### src/rtl/axis_variable_sink_if.sv
// AXI4-Stream data/valid/ready bundle used to reach the variable sink.
interface axis_variable_sink_if #(
  parameter int DATA_WIDTH = 32
) ();
  logic [DATA_WIDTH-1:0] tdata;
  logic                  tvalid;
  logic                  tready;

  modport master (output tdata, output tvalid, input tready);
  modport slave  (input tdata, input tvalid, output tready);
endinterface

### src/rtl/axis_variable_sink.sv
// AXI4-Stream slave that holds the last accepted word as a static register,
// flags value changes, counts updates and reports staleness.
//
// state  | meaning
// EMPTY  | nothing accepted since reset (data_valid 0, stale 0)
// LIVE   | value held and fresh        (data_valid 1, stale 0)
// STALE  | value held, age >= timeout  (data_valid 1, stale 1)
module axis_variable_sink #(
  parameter int AXIS_TDATA_WIDTH = 32,
  parameter int CNTR_WIDTH       = 32
) (
  input  logic                        s_axis_aclk,
  input  logic                        s_axis_aresetn,
  axis_variable_sink_if.slave         s_axis,
  input  logic                        hold,
  input  logic [CNTR_WIDTH-1:0]       timeout_cfg,
  output logic [AXIS_TDATA_WIDTH-1:0] data_out,
  output logic                        data_valid,
  output logic                        data_changed,
  output logic                        stale,
  output logic [CNTR_WIDTH-1:0]       update_count
);

  // Encoding doubles as the {data_valid, stale} output pair.
  typedef enum logic [1:0] {
    ST_EMPTY = 2'b00,
    ST_LIVE  = 2'b10,
    ST_STALE = 2'b11
  } state_t;

  localparam logic [CNTR_WIDTH-1:0] CNT_MAX = '1;
  localparam logic [CNTR_WIDTH-1:0] CNT_ONE = {{(CNTR_WIDTH-1){1'b0}}, 1'b1};

  state_t                      state_q, state_d;
  logic                        tready_q;
  logic [AXIS_TDATA_WIDTH-1:0] data_q, data_d;
  logic                        changed_q, changed_d;
  logic [CNTR_WIDTH-1:0]       count_q, count_d;
  logic [CNTR_WIDTH-1:0]       age_q, age_d;
  logic [CNTR_WIDTH-1:0]       age_inc;
  logic                        acc;

  assign acc     = s_axis.tvalid & tready_q;
  assign age_inc = (age_q == CNT_MAX) ? age_q : age_q + CNT_ONE;

  always_ff @(posedge s_axis_aclk or negedge s_axis_aresetn) begin
    if (!s_axis_aresetn) begin
      state_q   <= ST_EMPTY;
      tready_q  <= 1'b0;
      data_q    <= '0;
      changed_q <= 1'b0;
      count_q   <= '0;
      age_q     <= '0;
    end else begin
      state_q   <= state_d;
      tready_q  <= ~hold;
      data_q    <= data_d;
      changed_q <= changed_d;
      count_q   <= count_d;
      age_q     <= age_d;
    end
  end

  always_comb begin
    state_d   = state_q;
    data_d    = data_q;
    changed_d = 1'b0;
    count_d   = count_q;
    age_d     = age_q;

    if (acc) begin
      data_d    = s_axis.tdata;
      changed_d = (state_q == ST_EMPTY) | (s_axis.tdata != data_q);
      count_d   = (count_q == CNT_MAX) ? count_q : count_q + CNT_ONE;
      age_d     = '0;
      state_d   = ST_LIVE;
    end else begin
      unique case (state_q)
        ST_LIVE, ST_STALE: begin
          // Re-evaluated every idle edge so timeout_cfg edits take effect at once.
          if (timeout_cfg == '0) begin
            age_d   = '0;
            state_d = ST_LIVE;
          end else begin
            age_d   = age_inc;
            state_d = (age_inc >= timeout_cfg) ? ST_STALE : ST_LIVE;
          end
        end
        default: begin
          age_d   = '0;
          state_d = ST_EMPTY;
        end
      endcase
    end
  end

  assign s_axis.tready = tready_q;
  assign data_out      = data_q;
  assign data_valid    = state_q[1];
  assign stale         = state_q[0];
  assign data_changed  = changed_q;
  assign update_count  = count_q;

endmodule

### src/flat_wrapper.sv
// flat-port wrapper written by rule: the top's interface ports become plain ports
module axis_variable_sink_flat 
#(
  parameter int AXIS_TDATA_WIDTH = 32,
  parameter int CNTR_WIDTH       = 32
)
  (s_axis_aclk, s_axis_aresetn, hold, timeout_cfg, data_out, data_valid, data_changed, stale, update_count, s_axis_tdata, s_axis_tvalid, s_axis_tready);
  axis_variable_sink_if #(.DATA_WIDTH(32)) s_axis_i ();
  input  logic s_axis_aclk;
  input  logic s_axis_aresetn;
  input  logic hold;
  input  logic [CNTR_WIDTH-1:0] timeout_cfg;
  output logic [AXIS_TDATA_WIDTH-1:0] data_out;
  output logic data_valid;
  output logic data_changed;
  output logic stale;
  output logic [CNTR_WIDTH-1:0] update_count;
  input wire logic [$bits(s_axis_i.tdata)-1:0] s_axis_tdata;
  input wire logic [$bits(s_axis_i.tvalid)-1:0] s_axis_tvalid;
  output wire logic [$bits(s_axis_i.tready)-1:0] s_axis_tready;
  assign s_axis_i.tdata = s_axis_tdata;
  assign s_axis_i.tvalid = s_axis_tvalid;
  assign s_axis_tready = s_axis_i.tready;
  axis_variable_sink #(.AXIS_TDATA_WIDTH(AXIS_TDATA_WIDTH), .CNTR_WIDTH(CNTR_WIDTH)) u_core (.s_axis_aclk(s_axis_aclk), .s_axis_aresetn(s_axis_aresetn), .s_axis(s_axis_i), .hold(hold), .timeout_cfg(timeout_cfg), .data_out(data_out), .data_valid(data_valid), .data_changed(data_changed), .stale(stale), .update_count(update_count));
endmodule
### config.mk
export PLATFORM = asap7
export DESIGN_NAME = axis_variable_sink_flat
export DESIGN_NICKNAME = d
export VERILOG_FILES = /design/src/rtl/axis_variable_sink_if.sv /design/src/rtl/axis_variable_sink.sv /design/src/flat_wrapper.sv
export SDC_FILE = /design/constraint.sdc
export NUM_CORES = 1
export LEC_CHECK = 0
export ABC_CLOCK_PERIOD_IN_PS = 750
export BUFFER_PORTS_ARGS = -buffer_cell BUFx4_ASAP7_75t_R
export CORE_ASPECT_RATIO = 0.8
export CORE_MARGIN = 1.2
export CORE_UTILIZATION = 36
export CORNER = BC
export CTS_CLUSTER_SIZE = 10
export DETAILED_ROUTE_END_ITERATION = 6
export GPL_TIMING_DRIVEN = 0
export HOLD_SLACK_MARGIN = 5.0
export MAX_ROUTING_LAYER = M5
export SYNTH_ARGS = -nofsm -noshare
export SYNTH_HDL_FRONTEND = slang
export SYNTH_SLANG_ARGS = --single-unit
### constraint.sdc
# times in ps, capacitances in fF
create_clock -name s_axis_aclk -period 750 [get_ports s_axis_aclk]
set_clock_uncertainty 20 [all_clocks]
set_input_delay 112.5 -clock s_axis_aclk [delete_from_list [all_inputs] [get_ports s_axis_aclk]]
set_output_delay 112.5 -clock s_axis_aclk [all_outputs]
set_load 0.5 [all_outputs]
== After elaboration in Yosys (flattened, before gate mapping) ==
Index checks and enable logic that the tools add are counted.

* Flip-flop bits (word level): 100
* Latch bits: 0
* Output and inout bits: 68
* Word-level logic and storage cells: 31
* Memories kept: 0
* Bits of input ports: 68
* RAM bits: 0
* ROM bits: 0

* Shift operators: 0
* $mul: 0
* Order comparisons: 1
* Div/mod/pow operators: 0
* Equal/unequal tests: 5
* $add $sub $neg: 2
* Bitwise logic cells: 4
* Mux-type cells: 9
* Reduce and logical (&&, ||, !) cells: 4

{| class="wikitable"
|+ Operator list
! operator !! number
|-
| $mux 32 || 4
|-
| $add 32x1->32 const B || 2
|-
| $eq 32x32->1 const B || 2
|-
| $ge 32x32->1 || 1
|-
| $logic_not 32->1 || 1
|-
| $ne 32x32->1 || 1
|-
| $mux 2 || 3
|-
| $eq 2x2->1 const B || 2
|-
| $logic_not 2->1 || 1
|-
| $mux 1 || 2
|-
| $not 1->1 || 2
|-
| $reduce_and 2->1 || 1
|-
| $reduce_or 2->1 || 1
|-
| $and 1x1->1 || 1
|-
| $or 1x1->1 || 1
|}

== Longest topological paths before layout ==
Gate-level depths: netlist of run 1.

* Word-level depth: 7
* Depth in mapped cells: 13
* Depth with buffers taken out: 10

== Least setup slack after synthesis of run 1 ==
Ideal clock, no wire load.

* Path kind: register -> register
* Start point: register u_core.age_q[1]
* End point: register u_core.state_q[0]
* Arrival: 317.9 ps
* Path buffers: 1
* Path slack: 397.2 ps
* Cell stages (with the launch flop): 12
* Clock period less this slack: 352.8 ps
* Data required time: 715.1 ps
* Setup time: 14.9 ps
* Cell sequence: DFFASRHQNx1 > OR4x2 > OR2x2 > BUFx6f > OR2x6 > OR3x2 > AO221x1 > OR4x1 > OR5x1 > OR4x1 > AO21x1 > NAND2x1

* Longest elaborated chain between the ends: 7
* Elaborated cells between the ends (all ways): 8
* Those cells by class: add/sub (1); order compare (1); eq/ne (1); mux (5)

{| class="wikitable"
|+ Ends and longest elaborated chain
! element !! line !! source
|-
| start: declaration || axis_variable_sink.sv:39 || <nowiki>logic [CNTR_WIDTH-1:0] age_q, age_d;</nowiki>
|-
| start signal: assignment || axis_variable_sink.sv:60 || <nowiki>age_q <= age_d;</nowiki>
|-
| $add 32x1->32 / $eq 32x32->1 (equally long branches) || axis_variable_sink.sv:44 || <nowiki>assign age_inc = (age_q == CNT_MAX) ? age_q : age_q + CNT_ONE;</nowiki>
|-
| $mux 32 (*) || axis_variable_sink.sv:44 ||
|-
| $ge 32x32->1 (*) || axis_variable_sink.sv:86 || <nowiki>state_d = (age_inc >= timeout_cfg) ? ST_STALE : ST_LIVE;</nowiki>
|-
| $mux 1 (*) || axis_variable_sink.sv:86 ||
|-
| $mux 2 (*) || axis_variable_sink.sv:81 || <nowiki>if (timeout_cfg == '0) begin</nowiki>
|-
| $mux 2 (*) || axis_variable_sink.sv:78 || <nowiki>unique case (state_q)</nowiki>
|-
| $mux 2 (*) || axis_variable_sink.sv:71 || <nowiki>if (acc) begin</nowiki>
|-
| named net u_core.state_d[0] || axis_variable_sink.sv:34 || <nowiki>state_t state_q, state_d;</nowiki>
|-
| end signal: assignment || axis_variable_sink.sv:55 || <nowiki>state_q <= state_d;</nowiki>
|-
| end: declaration || axis_variable_sink.sv:34 ||
|}

The timed path passes the listed nets; every way through them passes the cells marked *.
A chain may end at the register's enable or synchronous reset.

== Worst setup path after layout of run 1 ==
Ends and elaborated chain as after synthesis.

==> flow_summary.ini, run 1 <==
[outcome]
outcome = complete, no violations

[final_layout]
area_growth_pct = 23.9
insertedDiodeCount = 0
final_layout_size_suffix_gt1_share_pct = 37.3
fin_nets = 1011
stdcell_area_sq_um = 120

[routing]
wl_m3_um = 1030
wl_m2_um = 1050
wl_um = 2370
post-route-drc-count = 0
wl_per_cell_um = 2.25
via_per_inst = 7.08
dr.pass1.iters = 4
m4_length_um = 173
drt_iter0_markers = 144
ant_nets = 0
num_vias = 7452

[clock_network]
cts_tree = built
cts_setup_buffers = 0
cts_buffers = 9
clkSinkCount = 100
hold_buffers = 0
cts_resized = 0
path_clk_slew_ps = 23
h-tree-depth = 3
cts_max_path_buffers = 2
cts_root_buffer = BUFx4
insertion_delay_ps = 53

[floorplanning]
ios = 136
dieArea_sq_um = 354
coreArea_sq_um = 261
rows = 53
fp.dieH_um = 17.1
initial_core_util_pct = 37.1
fp.dieW_um = 20.7

[sta]
fin_crit_ps = 385
final.setup.tns_ps = 0
hold_violations = 0
finalSetupViolations = 0
drv_slew = 0
timing.final.crit_share_pct = 51.3
worst_pin_slew_ps = 257
rsz0062_at_grt = false
fmax_mhz = 2600
relSlewSlack_pct = 19.8

[worst_hold_path]
holdPathStages = 1
hp-start = u_core.update_count[31]$_DFFE_PN0P_
hp-class = reg2reg
hold_end = u_core.update_count[30]$_DFFE_PN0P_

[yosys]
synth.top_cell.area_share_pct = 39.2
synth-seq-cells = 100
avgSynthCellArea_sq_um = 0.138
yosys.area.top_type = DFFASRHQNx1
ys_types = 42
synth.yosys.seq_area_share_pct = 39.2
yosysWarningCount = 1
synth-compound-area-share_pct = 17.8
syn_area_sq_um = 96.8
syn_inst = 699
synth_comb_area_leader = simple AND/OR/NAND/NOR gates
synthXorXnorAreaFrac_pct = 10.6
synthAdderAreaFrac_pct = 0.678
yosys.area_share.simple_pct = 24.9
ys_top_cells_by_area = DFFASRHQNx1, XNOR2x2, INVx1

[power_and_ir_drop]
peakVddDrop_v = 0.00136
leakage_nw = 66.3
power_density_mw_per_mm2 = 3720

[flow_run]
maxCapViolCount = 0

[setup_path]
rr_worst_depth = 11
ff2ff_setup_slack_ps = 365
path_max_fanout = 10
worstSetupEndpointType = flip-flop
r2r_end = u_core.state_q[0]$_DFF_PN0_
reg2reg_from = u_core.age_q[1]$_DFF_PN0_
crit_type = reg2reg
cp-start-kind = flip-flop
crit_required_ps = 767
worstPathArrival_ps = 402

[placed_design]
detailed_place.area_sq_um = 118
globalplace.congestion = 0.620
io_buffer_count = 134
dp_hpwl_um = 1860

[global_route]
grt_use_total_pct = 10.6
grt_pass1_wl_um = 3640
grt_pass1_vias = 6926
grt_max_degree = 101
grt_overflow = 0
sequential cells by signal (all words and copies together), names as in the netlist:
register	flops
u_core.age_q	32
u_core.update_count	32
u_core.data_changed	1
u_core.data_out	32
u_core.state_q	2
u_core.s_axis.tready	1
logic make-up (layout without fill, tap and decap cells):
| kind of cell | Yosys count | count (layout) |
|---|---|---|
| xor gates and xnor gates | 64 | 64 |
| buffers and inverters | 131 | 280 |
| adders and majority gates | 5 | 5 |
| and+or+nand+nor | 252 | 252 |
| DFF | 100 | 100 |
| other | 1 | 100 |
| AOI/OAI and AO/OA | 146 | 146 |
synthesized netlist by cell type, drive strengths merged:
library cell,number
NOR3,11
DFFASRHQN,100
AO221,10
TIEHI,1
AND2,33
XNOR2,56
OA22,2
XOR2,8
MAJ,5
AND4,5
OR5,12
OA33,2
AO22,4
OA31,2
OR2,27
BUF,24
NAND2,12
AO222,1
AO32,1
AND3,47
OR4,42
NOR2,25
OAI21,17
OAI22,8
AOI221,1
AOI21,10
INV,107
OA211,9
OR3,37
AO31,4
OA21,23
AO33,1
NAND3,1
OA221,1
AO211,2
AO21,48
final cells by class:
cell class	count	area [sq um]
tie	100	4.37
clock buffer	10	1.15
fill	1352	141
multi-input combinational	467	52.2
buffer	24	1.94
sequential	100	37.9
inverter	107	4.68
timing repair buffer	134	13.7
clock inverter	5	0.919
tap	106	3.09
stage by stage:
step	instances	utilization, %	worst slack (ps)	hold WS (ps)	total power [mW]
floorplan	798	-	397	20.0	0.273
global placement	1038	45.1	370	22.7	0.333
detailed placement	1038	45.1	369	22.5	0.333
CTS	1053	45.9	365	24.2	0.450
global route	1053	45.9	355	25.3	0.464
finish	1053	45.9	365	24.6	0.446
worst max-delay path by stage:
stage / from / to
floorplan: u_core.age_q[1]$_DFF_PN0_ / u_core.state_q[0]$_DFF_PN0_
global placement: u_core.age_q[1]$_DFF_PN0_ / u_core.state_q[0]$_DFF_PN0_
detailed placement: u_core.age_q[1]$_DFF_PN0_ / u_core.state_q[0]$_DFF_PN0_
CTS: u_core.age_q[1]$_DFF_PN0_ / u_core.state_q[0]$_DFF_PN0_
global route: u_core.age_q[1]$_DFF_PN0_ / u_core.state_q[0]$_DFF_PN0_
finish: u_core.age_q[1]$_DFF_PN0_ / u_core.state_q[0]$_DFF_PN0_
critical path: stages (launching register included):
cell	delay, ps
DFFASRHQNx1	62
OR4x2	47
OR2x2	22
BUFx6f	15
OR2x6	22
OR3x2	31
AO221x1	24
OR4x1	28
OR5x1	38
OR4x1	29
AO21x1	19
NAND2x1	9
cell usage in the layout, fill, tap and decap left out, types with 2 or more instances in the layout:
master        Yosys  layout
BUFx3             3       3
DFFASRHQNx1     100     100
CKINVDCx5p33      0       2
INVx4             0       2
XOR2x2            8       8
OA211x2           9       9
AO221x1          10      10
AND4x1            5       5
BUFx6f            2       2
NAND2x1          12      12
AND3x1           46      46
INVx1           107     107
XNOR2x2          56      56
OA21x2           23      23
BUFx2            19      19
OA22x2            2       2
AO31x2            4       4
NOR3x1           11      11
OAI21x1          17      17
OR2x2            26      26
OA31x2            2       2
AO21x1           48      48
OAI22x1           8       8
OR3x1            35      35
MAJx2             5       5
AO22x1            4       4
OA33x2            2       2
OR3x2             2       2
AOI21x1          10      10
OR5x1            12      12
AND2x2           33      33
OR4x1            41      41
BUFx4             0     143
NOR2x1           25      25
TIEHIx1           1     100
AO211x2           2       2
metal layers:
metal	up-vias	GRT usage [%]	part of all wire, %
M4	107	2.44	7.3
M5	0	2.81	5.0
M7	-	-	0
M2	4171	19.9	44
M6	0	-	0
M1	2801	-	-
M3	373	14.7	44
power by group:
group | switching, mW | internal (mW)
Sequential | 0.0185 | 0.165
Clock | 0.0742 | 0.0433
Combinational | 0.0580 | 0.0866
Total | 0.151 | 0.295
Note: power is estimated with default switching activity, not from simulation.
==> inputs of run 2 (changes only) <==
- ABC_CLOCK_PERIOD_IN_PS: 750 -> 351
- clock period: 750 -> 351 ps (I/O delays scaled with it)
==> run 2 against run 1 <==
  * Critical path depth rose by 1
  * Clock power up 110%
  * Worst hold slack lost 17 ps
  * The flow now finishes with violations (setup timing)
  * Cell area rose by 4.0%
==> flow_summary.ini, run 2 (synthesis gave the netlist of run 1 again) <==
[placed_design]
detailed_place.area_sq_um = 118
globalplace.congestion = 0.609
io_buffer_count = 134
dp_cells = 1038
dp_hpwl_um = 1860
pre_cts_ws_ps = -23.2

[floorplanning]
coreArea_sq_um = 261
ios = 136
rows = 53
initial_core_util_pct = 37.1
dieArea_sq_um = 354
fp.dieW_um = 20.7
fp.dieH_um = 17.1

[final_layout]
mostFrequentLayoutCells = BUFx4, INVx1, DFFASRHQNx1, TIEHIx1, XNOR2x2
stdcell_area_sq_um = 125
final_layout_size_suffix_gt1_share_pct = 41.4
area_growth_pct = 29.0
layout_commonest_cell = BUFx4
insertedDiodeCount = 0
fin_nets = 1066
fin_cells = 1109

[power_and_ir_drop]
seqPwrFrac_pct = 40.2
leakage_nw = 73.4
power_density_mw_per_mm2 = 7780
p_comb_share_pct = 33.9
internal_power_mw = 0.649
p_total_mw = 0.971
swShare_pct = 33.1
p_clk_share_pct = 26.0
peakVddDrop_v = 0.00251
netSwitchingPower_mw = 0.321

[global_route]
grt_pass1_vias = 7119
grt_use_total_pct = 10.7
grt_overflow = 0
grt_max_degree = 101
grt_pass1_wl_um = 3690

[sta]
fin_ws_ps = -1.64
drv_slew = 0
fmax_mhz = 2840
relSlewSlack_pct = 16.9
rsz0062_at_grt = true
timing.hold.ws_ps = 7.81
worst_pin_slew_ps = 266
finalSetupViolations = 1
hold_violations = 0
timing.final.crit_share_pct = 100
fin_crit_ps = 353

[routing]
drt_iter0_markers = 152
dr.pass1.iters = 4
via_per_inst = 7.02
post-route-drc-count = 0
wl_per_cell_um = 2.21
wl_um = 2450
ant_nets = 0
num_vias = 7783

[outcome]
violations = setup timing
outcome = finished with violations

[setup_path]
startpoint = u_core.age_q[6]$_DFF_PN0_
crit_end = u_core.state_q[0]$_DFF_PN0_
crit_required_ps = 368
ff2ff_setup_slack_ps = -2
rr_worst_depth = 12
r2r_end = u_core.state_q[0]$_DFF_PN0_
path_max_fanout = 5
worstSetupEndpointType = flip-flop
worstPathArrival_ps = 370
reg2reg_from = u_core.age_q[6]$_DFF_PN0_
crit_type = reg2reg
cp-start-kind = flip-flop

[clock_network]
cts_buffers = 9
h-tree-depth = 3
cts_root_buffer = BUFx4
insertion_delay_ps = 51
path_clk_slew_ps = 24
cts_max_path_buffers = 2
cts_tree = built
clkSinkCount = 100

[worst_hold_path]
hp-class = in2async

[flow_run]
maxCapViolCount = 0
==> run 2: cell count changes in the layout (fill, tap and decap cells not counted), moves of 2 or more <==
| cell | delta |
|---|---|
| OR2x6 | +2 |
| CKINVDCx5p33 | -2 |
| BUFx3 | +43 |
| BUFx8 | +2 |
| BUFx2 | +11 |
==> run 2: how the worst min path moves through the flow <==
stage                     cells past startpoint                                   to  slack (ps)
after floorplan                               0            u_core.age_q[0]$_DFF_PN0_          16
after global placement                        1  u_core.update_count[30]$_DFFE_PN0P_          22
after detailed placement                      1  u_core.update_count[30]$_DFFE_PN0P_          22
after CTS                                     3      u_core.data_out[26]$_DFFE_PN0P_           5
after global routing                          3      u_core.data_out[19]$_DFFE_PN0P_           5
final                                         2  u_core.update_count[24]$_DFFE_PN0P_           8
==> run 2: area by class of cell <==
class	instances	area (sq um)
Tap cell	106	3.09
Buffer	21	1.72
Fill cell	1428	136
Inverter	107	4.68
Multi-Input combinational cell	468	52.8
Clock buffer	12	1.34
Sequential cell	100	37.9
Tie cell	100	4.37
Clock inverter	4	0.365
Timing Repair Buffer	191	18.5
==> run 2: stage by stage <==
step	TNS [ps]	util [%]
2_1_floorplan	0	-
3_3_place_gp	-26.1	45.1
3_5_place_dp	-23.2	45.1
4_1_cts	-5.85	46.8
5_1_grt	-10.6	47.8
6_report	-1.64	47.8
==> run 2: power groups by stage <==
stage / clock (mW) / combinational [mW] / sequential, mW
2_1_floorplan: 0 / 0.189 / 0.396
3_3_place_gp: 0 / 0.311 / 0.401
3_5_place_dp: 0 / 0.311 / 0.401
4_1_cts: 0.259 / 0.324 / 0.389
5_1_grt: 0.270 / 0.345 / 0.392
6_report: 0.252 / 0.329 / 0.390
==> run 2: metal layers <==
layer  wire length [um]  vias to the layer above  GRT usage, %
M7                    0                        -             -
M2                 1060                     4349          20.4
M5                  112                        0          2.67
M4                  200                      110          2.55
M1                    -                     2912             -
M6                    0                        0             -
M3                 1080                      412          15.0
==> run 2: critical path: stages (launching register included) <==
cell and delay [ps]:
DFFASRHQNx1 42, BUFx3 19, OR5x1 37, OR5x1 28, BUFx3 16, OR4x1 25
OR3x1 21, XOR2x2 27, XNOR2x2 26, OR4x1 30, AO211x2 20, AO21x1 17
NAND2x1 9
==> run 2: what timing repair did <==
action	in CTS	in global routing
hold buffers	7	8
gates cloned	1	0
pin swaps	24	15
gates resized for setup	10	6
endpoints found under the setup margin	1	1
setup buffers	24	18
hold endpoints to repair	6	13
==> inputs of run 3 (changes only) <==
- CORE_UTILIZATION: 36 -> 35
- REMOVE_ABC_BUFFERS: not set -> 1
==> run 3 against run 2 <==
  * The flow now finishes without violations
  * Combinational power hardly changed
  * Cell count is 0.18% lower
  * Cell area is 0.19% higher
  * Worst setup slack better by 5.8 ps
  * Clock-buffer cell count is 2 lower
  * Via count is 0.98% lower
  * Fmax is 1.7% higher
  * Core utilization is 1.5 points lower
  * Worst hold slack better by 0.31 ps
==> flow_summary.ini, run 3 (synthesis gave the netlist of run 1 again) <==
[floorplanning]
coreArea_sq_um = 270
ios = 136
rows = 54
fp.dieH_um = 17.3
initial_core_util_pct = 35.8
fp.dieW_um = 21.0
dieArea_sq_um = 363

[final_layout]
multi_input_area_sq_um = 52.8
area_growth_pct = 29.2
regArea_sq_um = 37.9
n_fill_cell = 1445
fin_cells = 1107
layout_commonest_cell = BUFx4
mostFrequentLayoutCells = BUFx4, INVx1, DFFASRHQNx1, TIEHIx1, XNOR2x2
insertedDiodeCount = 0
fin_nets = 1062
final_layout_size_suffix_gt1_share_pct = 41.6

[sta]
fin_crit_ps = 347
finalSetupViolations = 0
hold_violations = 0
rsz0062_at_grt = true
relSlewSlack_pct = 21.4
drv_slew = 0
worst_pin_slew_ps = 252
timing.final.crit_share_pct = 98.8
fmax_mhz = 2880
timing.hold.ws_ps = 8.12

[flow_run]
maxCapViolCount = 0

[setup_path]
crit_required_ps = 371
crit_top_cell = OR4x1
max_stage_delay_ps = 54
worstSetupEndpointType = flip-flop
crit_type = reg2reg
worstPathArrival_ps = 367
path_cells = OR4x1 -> OR2x2 -> AO21x2 -> BUFx6f -> OA31x2 -> AO221x1 -> OR4x1 -> OR5x1 -> OR4x1 -> AO21x1 -> NAND2x1
cp-start-kind = flip-flop
slowest_stage = DFFASRHQNx1
path_max_fanout = 7

[routing]
dr.pass1.iters = 4
via_per_inst = 6.96
num_vias = 7707
drt_iter0_markers = 163
wl_per_cell_um = 2.13
ant_nets = 0
wl_um = 2360
post-route-drc-count = 0

[clock_network]
cts_tree = built
cts_max_path_buffers = 2
cts_root_buffer = BUFx4
h-tree-depth = 3
insertion_delay_ps = 53
cts_buffers = 9
path_clk_slew_ps = 25
clkSinkCount = 100

[outcome]
outcome = complete, no violations

[global_route]
grt_use_total_pct = 10.0
grt_pass1_vias = 6807
grt_pass1_wl_um = 3580
grt_max_degree = 101
grt_overflow = 0

[placed_design]
dp_cells = 1017
globalplace.congestion = 0.606
io_buffer_count = 135
dp_hpwl_um = 1720

[worst_hold_path]
hp-class = in2reg

[power_and_ir_drop]
p_total_mw = 0.980
power_density_mw_per_mm2 = 7830
leakage_nw = 73.1
peakVddDrop_v = 0.00289
==> run 3: final cells by class <==
type                       count  area share [%]
timing repair buffer         207            15.9
tie                          100            3.50
multi-input combinational    469            42.3
tap                          108            2.52
clock buffer                  10           0.875
sequential                   100            30.3
inverter                     107            3.77
clock inverter                 6           0.863
==> run 3: metal layers <==
layer,routed length (um),GRT usage [%],share of wire (%)
M7,0,-,0
M6,0,-,0
M5,65,1.81,2.8
M4,224,2.00,9.5
M3,1030,13.5,43
M2,1050,20.6,44
==> run 3: metrics by stage <==
step	util, %	instance area, sq um	setup TNS, ps	worst slack (ps)
finish	46.3	125	0	4.14
global route	46.3	125	-2.66	-2.66
CTS	45.2	122	0	0.658
detailed placement	43.0	116	-3753	-180
global placement	43.0	116	-3965	-185
floorplan	-	99.2	-389	-63.3
==> run 3: power by group <==
part	internal (mW)	switching (mW)	leakage, nW
clock network	0.0905	0.169	1.36
logic	0.200	0.132	60.8
registers	0.353	0.0354	10.9
total	0.643	0.336	73.1
==> run 3: repair_timing <==
action                                 in CTS  in global routing
hold buffers                               10                 15
endpoints found under the hold margin       9                 18
pin swaps                                   9                 16
cloned                                      2                  0
gates resized for setup                    12                  3
setup buffers                              29                 18
setup endpoints to repair                  51                  2
==> run 3: path summary, 6_finish.rpt <==
kind / start / endpoint / slack (ps) / cells after the start
max reg2reg: u_core.age_q[11]$_DFF_PN0_ / u_core.state_q[0]$_DFF_PN0_ / 4 / 11
min: s_axis_tdata[25] / u_core.data_out[25]$_DFFE_PN0P_ / 8 / 3
min in group asynchronous: s_axis_aresetn / u_core.update_count[1]$_DFFE_PN0P_ / 10 / 2
max in group asynchronous: s_axis_aresetn / u_core.age_q[13]$_DFF_PN0_ / 228 / 2
min reg2reg: u_core.update_count[31]$_DFFE_PN0P_ / u_core.update_count[30]$_DFFE_PN0P_ / 20 / 1
max: u_core.age_q[11]$_DFF_PN0_ / u_core.state_q[0]$_DFF_PN0_ / 4 / 11
==> run 3: critical path: cells and delay by family (launching register included) <==
kind            cells  cell delay, ps
simple gates        6             157
flops               1              54
compound gates      4              83
buf+inv             1              17
